$ cat src/rtl/count_mod_buffer.sv
// count_mod_buffer: FIFO of counter samples, each tagged with sample % MOD_DIV.
// Optional macro DROP_COUNT_EN adds a saturating count of rejected samples.
//
// Ports:
//   clk, reset          clock and synchronous active-high reset
//   in_valid, in_data   sample offered by the counter
//   in_ready            buffer has room this cycle
//   out_valid           head entry available
//   out_data, out_rem   head sample and its remainder (0 when empty)
//   out_ready           consumer takes the head entry this cycle
//   level               number of stored entries
//   drop_count          rejected samples, saturating (DROP_COUNT_EN only)
module count_mod_buffer #(
    parameter int DEPTH   = 8,
    parameter int MOD_DIV = 3
) (
    input  logic                       clk,
    input  logic                       reset,
    input  logic                       in_valid,
    input  logic [3:0]                 in_data,
    output logic                       in_ready,
    output logic                       out_valid,
    output logic [3:0]                 out_data,
    output logic [3:0]                 out_rem,
    input  logic                       out_ready,
`ifdef DROP_COUNT_EN
    output logic [7:0]                 drop_count,
`endif
    output logic [$clog2(DEPTH+1)-1:0] level
);

    localparam int AW = (DEPTH > 1) ? $clog2(DEPTH) : 1;
    localparam int LW = $clog2(DEPTH + 1);
    localparam logic [3:0] DIV = 4'(MOD_DIV);
    localparam logic [AW-1:0] LAST = AW'(DEPTH - 1);
    localparam logic [LW-1:0] FULL = LW'(DEPTH);

    logic [7:0]    mem [DEPTH];
    logic [AW-1:0] wr_ptr;
    logic [AW-1:0] rd_ptr;
    logic [3:0]    rem;
    logic          push;
    logic          pop;
    logic [7:0]    head;

    // Flags come straight from the registered level, so a pop in a full
    // cycle cannot open the input until the following cycle.
    assign in_ready  = (level != FULL);
    assign out_valid = (level != '0);

    assign push = in_valid && in_ready;
    assign pop  = out_valid && out_ready;

    assign rem = in_data % DIV;

    assign head     = mem[rd_ptr];
    assign out_data = out_valid ? head[7:4] : 4'd0;
    assign out_rem  = out_valid ? head[3:0] : 4'd0;

    always_ff @(posedge clk) begin
        if (reset) begin
            wr_ptr <= '0;
            rd_ptr <= '0;
            level  <= '0;
        end else begin
            if (push) begin
                wr_ptr <= (wr_ptr == LAST) ? '0 : wr_ptr + AW'(1);
            end
            if (pop) begin
                rd_ptr <= (rd_ptr == LAST) ? '0 : rd_ptr + AW'(1);
            end
            if (push && !pop) begin
                level <= level + LW'(1);
            end else if (pop && !push) begin
                level <= level - LW'(1);
            end
        end
    end

    // Storage is not reset; empty-forcing on the outputs hides stale words.
    always_ff @(posedge clk) begin
        if (!reset && push) begin
            mem[wr_ptr] <= {in_data, rem};
        end
    end

`ifdef DROP_COUNT_EN
    always_ff @(posedge clk) begin
        if (reset) begin
            drop_count <= 8'd0;
        end else if (in_valid && !in_ready && drop_count != 8'hFF) begin
            drop_count <= drop_count + 8'd1;
        end
    end
`endif

endmodule

$ cat config.mk
export PLATFORM = asap7
export DESIGN_NAME = count_mod_buffer
export DESIGN_NICKNAME = d
export VERILOG_FILES = /design/src/rtl/count_mod_buffer.sv
export SDC_FILE = /design/constraint.sdc
export NUM_CORES = 1
export LEC_CHECK = 0
export ABC_CLOCK_PERIOD_IN_PS = 275
export CAP_MARGIN = 20
export CORE_UTILIZATION = 60
export CORNER = BC
export DETAILED_ROUTE_END_ITERATION = 10
export DONT_BUFFER_PORTS = 1
export PLACE_DENSITY = 0.77
export SYNTH_ARGS = -nofsm -noshare
export SYNTH_HDL_FRONTEND = slang
export SYNTH_SLANG_ARGS = --single-unit
$ cat constraint.sdc
# times in ps, capacitances in fF
create_clock -name clk -period 275 [get_ports clk]
set_input_delay 41.25 -clock clk [delete_from_list [all_inputs] [get_ports clk]]
set_output_delay 41.25 -clock clk [all_outputs]
set_load 1 [all_outputs]
After elaboration in Yosys (flattened, before gate mapping). Memories as Yosys holds them, arrays and structs flattened. A register that Yosys moved wholly into a read port is not among the register bits. Cells that the tools add are included.

Input port bits: 8. Bits in read-only memories: 0. Bits in latches: 0. Register bits after elaboration: 10. Word-level logic and storage cells: 32. Memories: 1. RAM bits: 64. Output and inout port bits: 14.

Memories: mem (depth 8, bits a word 8, rd ports 1, clocked after memory_dff 1, write ports 1, line 38) `logic [7:0] mem [DEPTH];`.

Multiplexer cells: 10. Add/sub/neg operators: 4. $lt $le $gt $ge: 0. $mul: 0. Equality and inequality tests: 3. Div/mod/pow operators: 1. Bitwise logic cells: 0. Reduce and logical (&&, ||, !) cells: 10. Shift operators: 0.

Operators with widths (count): 4-bit 2-to-1 mux (4); 3-bit 2-to-1 mux (4); 3-bit by 1-bit adder with 3-bit output, second input constant (2); 3-bit == test, second input constant (2); 1-bit logical AND (5); 4-bit by 1-bit adder with 4-bit output, second input constant (1); 4-bit by 2-bit remainder unit with 4-bit output, second input constant (1); 4-bit inequality test, second input constant (1); 4-bit nonzero test (1); 4-bit by 1-bit subtractor with 4-bit output, second input constant (1); 1-bit zero test (3); 1-bit 2-to-1 mux (2); 2-bit nonzero test (1).

Depth between registers and ports, before layout. Gate-level depths: netlist of run 1.

Depth in word-level cells: 6. Depth in mapped cells: 9. Gate-level depth less buffers: 9.

Worst setup path after synthesis of run 1. Ideal clock, no wire load.

Path type: register -> register. Start: reg level[1]. End: reg level[2]. Data required time: 260.0 ps. Setup time: 15.0 ps. Clock period less this slack: 247.3 ps. Path buffers: 0. Arrival: 232.3 ps. Cell stages (with the launch flop): 10. Slack: 27.7 ps. Cells stage by stage: DFFHQNx1 > AND3x1 > AO21x1 > NAND2x1 > FAx1 > INVx1 > OA211x2 > AO32x1 > XNOR2x2 > AND2x2.

Longest elaborated chain between the ends: 5. Elaborated cells between the ends (all ways): 13. Those cells by class: add/sub (2); eq/ne (1); mux (2); reduce/logical (8).

RTL lines: start, declared (line 29) `output logic [$clog2(DEPTH+1)-1:0] level`; start signal, assigned (line 73) `level <= level + LW'(1);`; start signal, assigned (line 75) `level <= level - LW'(1);`; branches (longest 5 deep; another with 4-bit by 1-bit subtractor with 4-bit output).

Several ways; the timed one is not identified. The select of a mux whose other input is x is not followed. A chain may end at the register's enable or synchronous reset.

==> results of run 1 <==
==> cells in the mapped netlist <==
cell type,count,area (um2)
AND2x2,13,1.137
AND3x1,8,0.6998
AND4x1,3,0.3062
AND5x2,1,0.2916
AO21x1,24,2.100
AO21x2,3,0.3062
AO32x1,1,0.1166
AOI21x1,5,0.5832
BUFx2,14,1.021
BUFx3,3,0.2624
BUFx6f,5,0.7290
DFFHQNx1,61,17.79
FAx1,1,0.2041
INVx1,42,1.837
NAND2x1,49,4.287
NAND3x2,1,0.2916
NOR2x1,24,2.100
NOR3x1,1,0.1604
OA211x2,27,3.149
OA21x2,26,2.654
OAI21x1,4,0.4666
OR2x2,3,0.2624
OR3x1,14,1.225
OR5x1,5,0.5832
TIELOx1,1,0.04374
XNOR2x2,6,0.9623
XOR2x2,3,0.4811
==> per-layer routing <==
metal	up-vias	wire [um]	GRT usage [%]
M6	0	0	0
M3	137	365	16.85
M1	1141	-	-
M7	-	0	0
M4	14	81	3.322
M5	0	14	2.812
M2	1491	283	18.59
==> cell families after synthesis <==
| family | after synthesis | synth area share, % |
|---|---|---|
| AND/OR/NAND/NOR | 122 | 25.75 |
| AO/OA/AOI/OAI | 90 | 21.28 |
| buffers and inverters | 64 | 8.739 |
| flip-flops | 61 | 40.38 |
| XOR/XNOR | 9 | 3.277 |
| adder cells (fa/ha/maj) | 1 | 0.4634 |
| other | 1 | 0.09930 |
==> critical path, stage by stage, from the launching register on <==
cell,delay (ps)
DFFHQNx1,41
BUFx6f,26
NAND2x1,9
OA211x2,28
OR3x1,20
OA211x2,27
==> state kept, by name, indices dropped and copies added (netlist names), named ones only <==
name and flops:
level 4, mem 48, wr_ptr 3, rd_ptr 3
==> area by class of cell <==
cell class,count,area (um2),area share (%)
Clock buffer,14,1.429,3.101
Inverter,42,1.837,3.987
Multi-Input combinational cell,222,22.37,48.54
Sequential cell,61,17.79,38.61
Tap cell,62,1.808,3.924
Tie cell,2,0.08748,0.1899
Timing Repair Buffer,9,0.7582,1.646
==> metrics by stage <==
stage / setup WS (ps) / hold slack [ps] / power (mW)
after floorplan: 27.66 / 35.28 / 1.107
after global placement: 35.30 / 36.09 / 1.141
after detailed placement: 30.08 / 36.30 / 1.147
after CTS: 29.71 / 0.6679 / 1.367
after global routing: 21.33 / 0.3218 / 1.406
final: 28.40 / 1.430 / 1.366
==> final timing paths <==
check,startpoint,endpoint,cells after the start
setup / recovery,flop,out_rem[0],5
hold / removal,reset,wr_ptr[1]$_SDFFE_PP0P_,2
setup reg to reg,level[2]$_SDFFE_PP0P_,level[2]$_SDFFE_PP0P_,9
hold reg to reg,mem[0][7]$_DFFE_PP_,mem[0][7]$_DFFE_PP_,1
==> repair_timing <==
action                                 4_1_cts  5_1_grt
endpoints found under the hold margin       20        0
hold buffers                                 6        0
setup buffers                                0        0
==> power breakdown <==
group	total, mW	switching (mW)	internal (mW)	leakage [nW]
logic	0.548	0.247	0.301	19.2
clock network	0.230	0.116	0.114	1.07
registers	0.588	0.0808	0.507	9.00
total	1.37	0.443	0.922	29.3
==> metrics.md, run 1 <==
| Metric | Value |
|---|---|
| Status | `completed` |
| Post-CTS Resized | `0` |
| Global Route Usage Sum | `8.523%` |
| RSZ-0062 raised after global routing | `no` |
| DR vias/cell | `6.755` |
| Seq cells post-synth | `a little over 60` |
| Initial drt markers | `42` |
| Worst Setup Start Kind | `flop` |
| Finished Cell Area | `46.07 um2` |
| Flop-to-flop setup slack | `32 ps` |
| CP max FO | `43` |
| Synthesis-to-finish area growth | `4.602%` |
| First-pass GRT wire length | `1179 um` |
| Instance area at placement | `44.21 um2` |
| Worst path arrival time | `205 ps` |
| Largest net degree at the start of global routing | `44` |
| Setup TNS Final | `0 ps` |
| PortBufs | `0` |
| Cells after Synth | `348` |
| Fmax | `4055 MHz` |
| Clk sinks | `roughly 60` |
| Clock transition at path regs | `22 ps` |
| Hold Crit Class | `in -> reg` |
| Detailed-route wire length | `approximately 740 um` |
| Clk buf depth | `2` |
| Slew @ Worst Pin | `84.43 ps` |
| Rel. slew slack | `73.62%` |
| Synth warnings | `1` |
| Die ar. | `111.7 um2` |
| Power Density | `29,640 nW/um2` |
| Chip width | `10.57 um` |
| Critical Path RT | `234 ps` |
| Tmin final | `246.6 ps` |
| Num CTS Buffers | `9` |
| Core ar. | `71.41 um2` |
| Total gr overflow | `0` |
| Fin util | `between 60% and 70%` |
| Layout cell share with drive strength beyond 1 | `30.29%` |
| Sequential area share after synthesis | `40.38%` |
| Initial core utilization | `about 62%` |
| Gpl congestion | `between 0.5 and 0.6` |
| Final setup violation count | `0` |
| Synthesized area | `44.05 um2` |
| Crit path kind | `reg -> out` |
| CTS root buffer | `BUFx2` |
| DR pass1 iterations | `3` |
| Post-DP HPWL | `506 um` |
| DRC | `0` |
| DRT antenna net count | `0` |
| Avg WL per Cell | `1.806 um` |
| Row count | `31` |
| Fin. max-slew vios | `0` |
| Final std cells w/o fill | `around 410` |
| Syn avg cell area | `about 0.13 um2` |
| Clock tree from TritonCTS | `built` |
| Number of fill cells | `386` |
| Most frequent cells in the layout | `61 x DFFHQNx1, 49 x NAND2x1, 42 x INVx1` |
| Vias in the first global route | `2,556` |
| Post-Place Cells | `392` |
| DIE HEIGHT | `10.57 um` |
| Setup crit end kind | `primary output` |
| Setup Skew | `3.435 ps` |
| Final Hold Viols | `0` |
| Final nets | `roughly 360` |
| Leak | `29.28 nW` |
| Clock insertion delay at the later pin of the skew report | `44 ps` |
| I/O pin count | `22` |
| Detailed-route via count | `2,783` |
| Number of max-cap violations | `0` |
| VDD IR max | `approximately 5.4 mV` |
| Commonest non-fill, non-tap cell in the layout | `DFFHQNx1` |
| Diode count | `0` |
| Final period util | `roughly 90%` |
| Synth cell types | `27` |
| # H-tree levels | `3` |
(Power assumes the default switching activity.)
==> run 2, diff against run 1 <==
--- a/config.mk
+++ b/config.mk
@@ -12,6 +12,7 @@
 export DETAILED_ROUTE_END_ITERATION = 10
 export DONT_BUFFER_PORTS = 1
 export PLACE_DENSITY = 0.77
+export RECOVER_POWER = 50
 export SYNTH_ARGS = -nofsm -noshare
 export SYNTH_HDL_FRONTEND = slang
 export SYNTH_SLANG_ARGS = --single-unit
==> constraint.sdc (replaced) <==
# times in ps, capacitances in fF
create_clock -name clk -period 275 [get_ports clk]
set_input_delay 41.25 -clock clk [delete_from_list [all_inputs] [get_ports clk]]
set_output_delay 41.25 -clock clk [all_outputs]
set_load 2 [all_outputs]
==> run 2 against run 1 <==
Against the previous run:
- flip-flop and latch count unchanged
- largest cell class unchanged
- register-to-register slack about the same
- first-iteration DRC count is 19% higher
- core utilization decreased by 0.061 points
==> metrics.md, run 2 (synthesis gave the netlist of run 1 again) <==
| Metric | Value |
|---|---|
| Status | `completed` |
| Global Route Usage Sum | `under 10%` |
| DRT M2 WL | `293 um` |
| Top flop regs | `mem: 48 flops, level: 4 flops` |
| Final nets | `approximately 360` |
| Power Density | `29,960 nW/um2` |
| Vias in the first global route | `2,602` |
| Post-CTS Resized | `0` |
| Worst path arrival time | `~210 ps` |
| Chip width | `approximately 11 um` |
| Setup Skew | `3.236 ps` |
| Worst slack, placed | `29.02 ps` |
| Largest net degree at the start of global routing | `44` |
| Final Hold Viols | `0` |
| Worst Setup Start Kind | `flop` |
| PortBufs | `0` |
| Worst Reg-to-Reg Cells | `9` |
| Post-Place Cells | `392` |
| CP max FO | `43` |
| Commonest non-fill, non-tap cell in the layout | `DFFHQNx1` |
| Initial drt markers | `50` |
| Clock transition at path regs | `between 20 and 25 ps` |
| Detailed-route wire length | `740 um` |
| Most frequent cells in the layout | `61 x DFFHQNx1, 49 x NAND2x1, 42 x INVx1` |
| Worst Min Path Start | `in_data[3]` |
| M4 WL | `80 um` |
| Critical Path RT | `~230 ps` |
| Final period util | `91.15%` |
| M2 Resource Use GR | `19.73%` |
| Row count | `31` |
| Fin util | `roughly 64%` |
| Finished Cell Area | `46.03 um2` |
| Number of fill cells | `~410` |
| Hold buffers post-CTS | `7` |
| Hold worst-path end | `mem[3][7]$_DFFE_PP_` |
| Max reg flops | `48` |
| First-pass GRT wire length | `1214 um` |
| Setup TNS Final | `0 ps` |
| Gpl congestion | `0.5285` |
| Clock insertion delay at the later pin of the skew report | `about 44 ps` |
| Fin. max-slew vios | `0` |
| Avg WL per Cell | `between 1.5 and 2 um` |
| GR Layer Usage M4 | `3.432%` |
| CTS root buffer | `BUFx2` |
| Number of max-cap violations | `0` |
| Layout cell share with drive strength beyond 1 | `30.40%` |
| Instance area at placement | `approximately 44 um2` |
| Initial core utilization | `between 60% and 70%` |
| # H-tree levels | `3` |
| Tmin final | `250.7 ps` |
| Final std cells w/o fill | `414` |
| I/O pin count | `22` |
| DIE HEIGHT | `between 10 and 15 um` |
| RSZ-0062 raised after global routing | `no` |
| VDD IR max | `5.125 mV` |
| Clock tree from TritonCTS | `built` |
| Slew @ Worst Pin | `~87 ps` |
| Die ar. | `111.7 um2` |
| R2r startpoint | `level[2]$_SDFFE_PP0P_` |
| M3 routed WL | `353 um` |
| Routing usage on M3 | `16.99%` |
| Flop-to-flop setup slack | `between 30 and 40 ps` |
| Busiest grt layer | `M2` |
| Power consumption | `1.379 mW` |
| Hold Crit Class | `in -> reg` |
| R2r endpoint | `level[2]$_SDFFE_PP0P_` |
| Diode count | `0` |
| Postcts setup bufs | `0` |
| DR vias/cell | `6.756` |
| Final Worst Setup Slack | `24.32 ps` |
| Synthesis-to-finish area growth | `4.502%` |
| DR pass1 iterations | `4` |
| Worst Hold Slack | `around 12 ps` |
| Rel. slew slack | `72.84%` |
| Reg with most FFs | `mem` |
| Post-DP HPWL | `500.5 um` |
| Crit path kind | `reg -> out` |
| Fmax | `3989 MHz` |
| Detailed-route via count | `2,797` |
| WHS Path Cells | `2` |
| Clk sinks | `a little over 60` |
| DRT antenna net count | `0` |
| Final setup violation count | `0` |
| DRC | `0` |
| Total gr overflow | `0` |
| Num CTS Buffers | `9` |
| Core ar. | `71.41 um2` |
| Setup crit end kind | `primary output` |
| Clk buf depth | `2` |
| Leak | `just under 30 nW` |
[run 2: cell types whose count changed in the layout (fill, tap and decap cells not counted), sizes merged]
cell	previous run	this run
BUF	23	25
[run 2: worst max-delay path, stage by stage, from the launching register on]
cell	delay (ps)
DFFHQNx1	41
BUFx6f	24
INVx1	13
OA211x2	30
AO21x1	17
OA211x2	25
[run 2: layer usage]
layer,vias to the layer above,share of wire [%]
M7,-,0
M6,0,0
M5,0,1.6
M4,17,11
M3,143,48
M2,1493,40
M1,1144,-
[run 2: layout make-up]
| type | count | area, um2 | share of cell area (%) |
|---|---|---|---|
| Inverter | 42 | 1.837 | 3.991 |
| Tie cell | 2 | 0.08748 | 0.1901 |
| Timing Repair Buffer | 11 | 0.8894 | 1.932 |
| Tap cell | 62 | 1.808 | 3.928 |
| Clock buffer | 14 | 1.429 | 3.104 |
| Sequential cell | 61 | 17.79 | 38.64 |
| Multi-Input combinational cell | 222 | 22.19 | 48.21 |
[run 2: worst max-delay path by stage]
stage	to	slack, ps
after floorplan	level[2]$_SDFFE_PP0P_	28
after detailed placement	level[2]$_SDFFE_PP0P_	29
after global placement	level[2]$_SDFFE_PP0P_	35
after CTS	out_rem[0]	27
after global routing	out_rem[0]	17
final	out_rem[0]	24
[run 2: report_power, final]
group / total, mW / leakage, nW / internal (mW) / switching (mW)
combinational: 0.562 / 19.2 / 0.301 / 0.261
clock: 0.229 / 1.07 / 0.114 / 0.115
sequential: 0.588 / 9.00 / 0.507 / 0.0811
total: 1.38 / 29.3 / 0.922 / 0.457
==> run 3, diff against run 2 <==
--- a/config.mk
+++ b/config.mk
@@ -11,6 +11,7 @@
 export CORNER = BC
 export DETAILED_ROUTE_END_ITERATION = 10
 export DONT_BUFFER_PORTS = 1
+export GPL_TIMING_DRIVEN = 0
 export PLACE_DENSITY = 0.77
 export RECOVER_POWER = 50
 export SYNTH_ARGS = -nofsm -noshare
==> run 3 against run 2 <==
Against the previous run:
- register-to-register slack got worse by 16 ps
- via count increased by 3.6%
- sequential share of layout area fell by 0.89 points
- core utilization grew 1.5 points
- sequential power barely moved
- final cell count rose by 3.4%
- critical path depth grew 1
- flip-flop and latch count is the same
- maximum frequency down 6.1%
- worst hold slack improved by 1.9 ps
- final area grew 2.3%
- combinational power increased by 3%
==> metrics.md, run 3 (synthesis gave the netlist of run 1 again) <==
| Metric | Value |
|---|---|
| Number of fill cells | `400` |
| Die ar. | `111.7 um2` |
| Top flop regs | `mem: 48 flops, level: 4 flops` |
| Core ar. | `71.41 um2` |
| Synthesis-to-finish area growth | `6.952%` |
| Largest net degree at the start of global routing | `11` |
| Final nets | `372` |
| I/O pin count | `22` |
| Slew @ Worst Pin | `56.04 ps` |
| Clock insertion delay at the later pin of the skew report | `44 ps` |
| Setup crit end kind | `primary output` |
| Final std cells w/o fill | `428` |
| Gpl congestion | `0.5642` |
| # H-tree levels | `3` |
| Final period util | `97.04%` |
| Post-Place Cells | `411` |
| Crit path kind | `reg -> out` |
| Post-DP HPWL | `562.8 um` |
| Chip width | `10.57 um` |
| Setup Skew | `between 3 and 4 ps` |
| Clock tree from TritonCTS | `built` |
| DR pass1 iterations | `6` |
| Tmin final | `266.9 ps` |
| Power consumption | `between 1 and 1.5 mW` |
| PortBufs | `0` |
| CTS root buffer | `BUFx2` |
| Avg WL per Cell | `1.834 um` |
| Commonest non-fill, non-tap cell in the layout | `DFFHQNx1` |
| Initial drt markers | `between 100 and 150` |
| RSZ-0062 raised after global routing | `no` |
| Number of max-cap violations | `0` |
| CP max stage cell | `DFFHQNx1` |
| Leak | `slightly above 30 nW` |
| Total gr overflow | `0` |
| CP max FO | `10` |
| Most frequent cells in the layout | `61 x DFFHQNx1, 49 x NAND2x1, 42 x INVx1` |
| Power Density | `29,690 nW/um2` |
| Rel. slew slack | `82.49%` |
| Top cell family by delay on the critical path | `compound AO/OA/AOI/OAI gates` |
| Worst-path cell chain | `BUFx2, BUFx2, NAND2x1, OA211x2, OR3x1, OA211x2` |
| Row count | `31` |
| Num CTS Buffers | `9` |
| DR vias/cell | `~6.8` |
| Fmax | `3747 MHz` |
| Detailed-route via count | `a little under 3,000` |
| Buf/Inv on CP | `2` |
| Max reg flops | `48` |
| Global Route Usage Sum | `8.969%` |
| VDD IR max | `5.378 mV` |
| Clk sinks | `61` |
| Worst Setup Start Kind | `flop` |
| Final setup violation count | `0` |
| DRC | `0` |
| Layout cell share with drive strength beyond 1 | `33.06%` |
| Initial core utilization | `between 60% and 70%` |
| Vias in the first global route | `approximately 2,600` |
| Detailed-route wire length | `785 um` |
| Critical Path RT | `234 ps` |
| Setup TNS Final | `0 ps` |
| Crit-path max cell delay | `39 ps` |
| DRT antenna net count | `0` |
| Worst slack, placed | `15.23 ps` |
| Final Worst Setup Slack | `8.135 ps` |
| Status | `completed` |
| First-pass GRT wire length | `about 1200 um` |
| Diode count | `0` |
| DIE HEIGHT | `10.57 um` |
| Clk buf depth | `2` |
| Hold Crit Class | `in -> reg` |
| Clock transition at path regs | `22 ps` |
| Worst path arrival time | `~230 ps` |
| Final Hold Viols | `0` |
| Fin. max-slew vios | `0` |
| Reg with most FFs | `mem` |
[run 3: changes by cell type in the layout (fill, tap and decap cells not counted)]
cell	before	now
BUFx2	19	33
BUFx6f	1	2
BUFx3	1	0
[run 3: metal layers]
metal | vias up | global-route usage, % | wire, um
M5 | 0 | 1.862 | 10
M4 | 16 | 3.395 | 90
M2 | 1552 | 21.43 | 314
M1 | 1172 | - | -
M7 | - | 0 | 0
M6 | 0 | 0 | 0
M3 | 158 | 17.05 | 370
[run 3: area by class of cell]
class	count	area, um2	area share [%]
Multi-Input combinational cell	222	22.19	47.11
Sequential cell	61	17.79	37.76
Inverter	42	1.837	3.900
Tap cell	62	1.808	3.838
Buffer	22	1.750	3.714
Clock buffer	14	1.429	3.033
Timing Repair Buffer	3	0.2187	0.4643
Tie cell	2	0.08748	0.1857
[run 3: worst reg2reg max path, stage delays in order, from the launching register on]
cell and delay [ps]:
DFFHQNx1 56, AND3x1 31, AO21x1 32, NAND2x1 15, FAx1 22, INVx1 11, OA211x2 28, AO32x1 23
XNOR2x2 21, AND2x2 14
[run 3: final timing paths]
check	startpoint	endpoint	slack (ps)	cells past startpoint
worst max-delay path	flop	out_rem[1]	8	6
worst min register to register	mem[0][7]$_DFFE_PP_	mem[0][7]$_DFFE_PP_	37	1
worst min-delay path	reset	wr_ptr[1]$_SDFFE_PP0P_	14	3
worst max register to register	level[1]$_SDFFE_PP0P_	level[2]$_SDFFE_PP0P_	17	9
[run 3: repair_timing]
action,in CTS,in global routing
gates resized for setup,0,0
hold buffers,2,1
endpoints found under the hold margin,5,1
setup buffers,0,0
[run 3: through the flow]
stage	instance area, um2	util (%)	hold WS, ps
3_5_place_dp	45.90	64.27	36.58
4_1_cts	47.47	66.48	1.490
3_3_place_gp	45.90	64.27	36.62
2_1_floorplan	44.09	-	35.28
6_report	47.11	65.97	14.26
5_1_grt	47.11	65.97	11.58
[run 3: where the power goes]
part	total, mW	internal [mW]	switching, mW	leakage, nW
Combinational	0.581	0.306	0.275	20.7
Clock	0.230	0.114	0.116	1.07
Sequential	0.587	0.507	0.0802	9.00
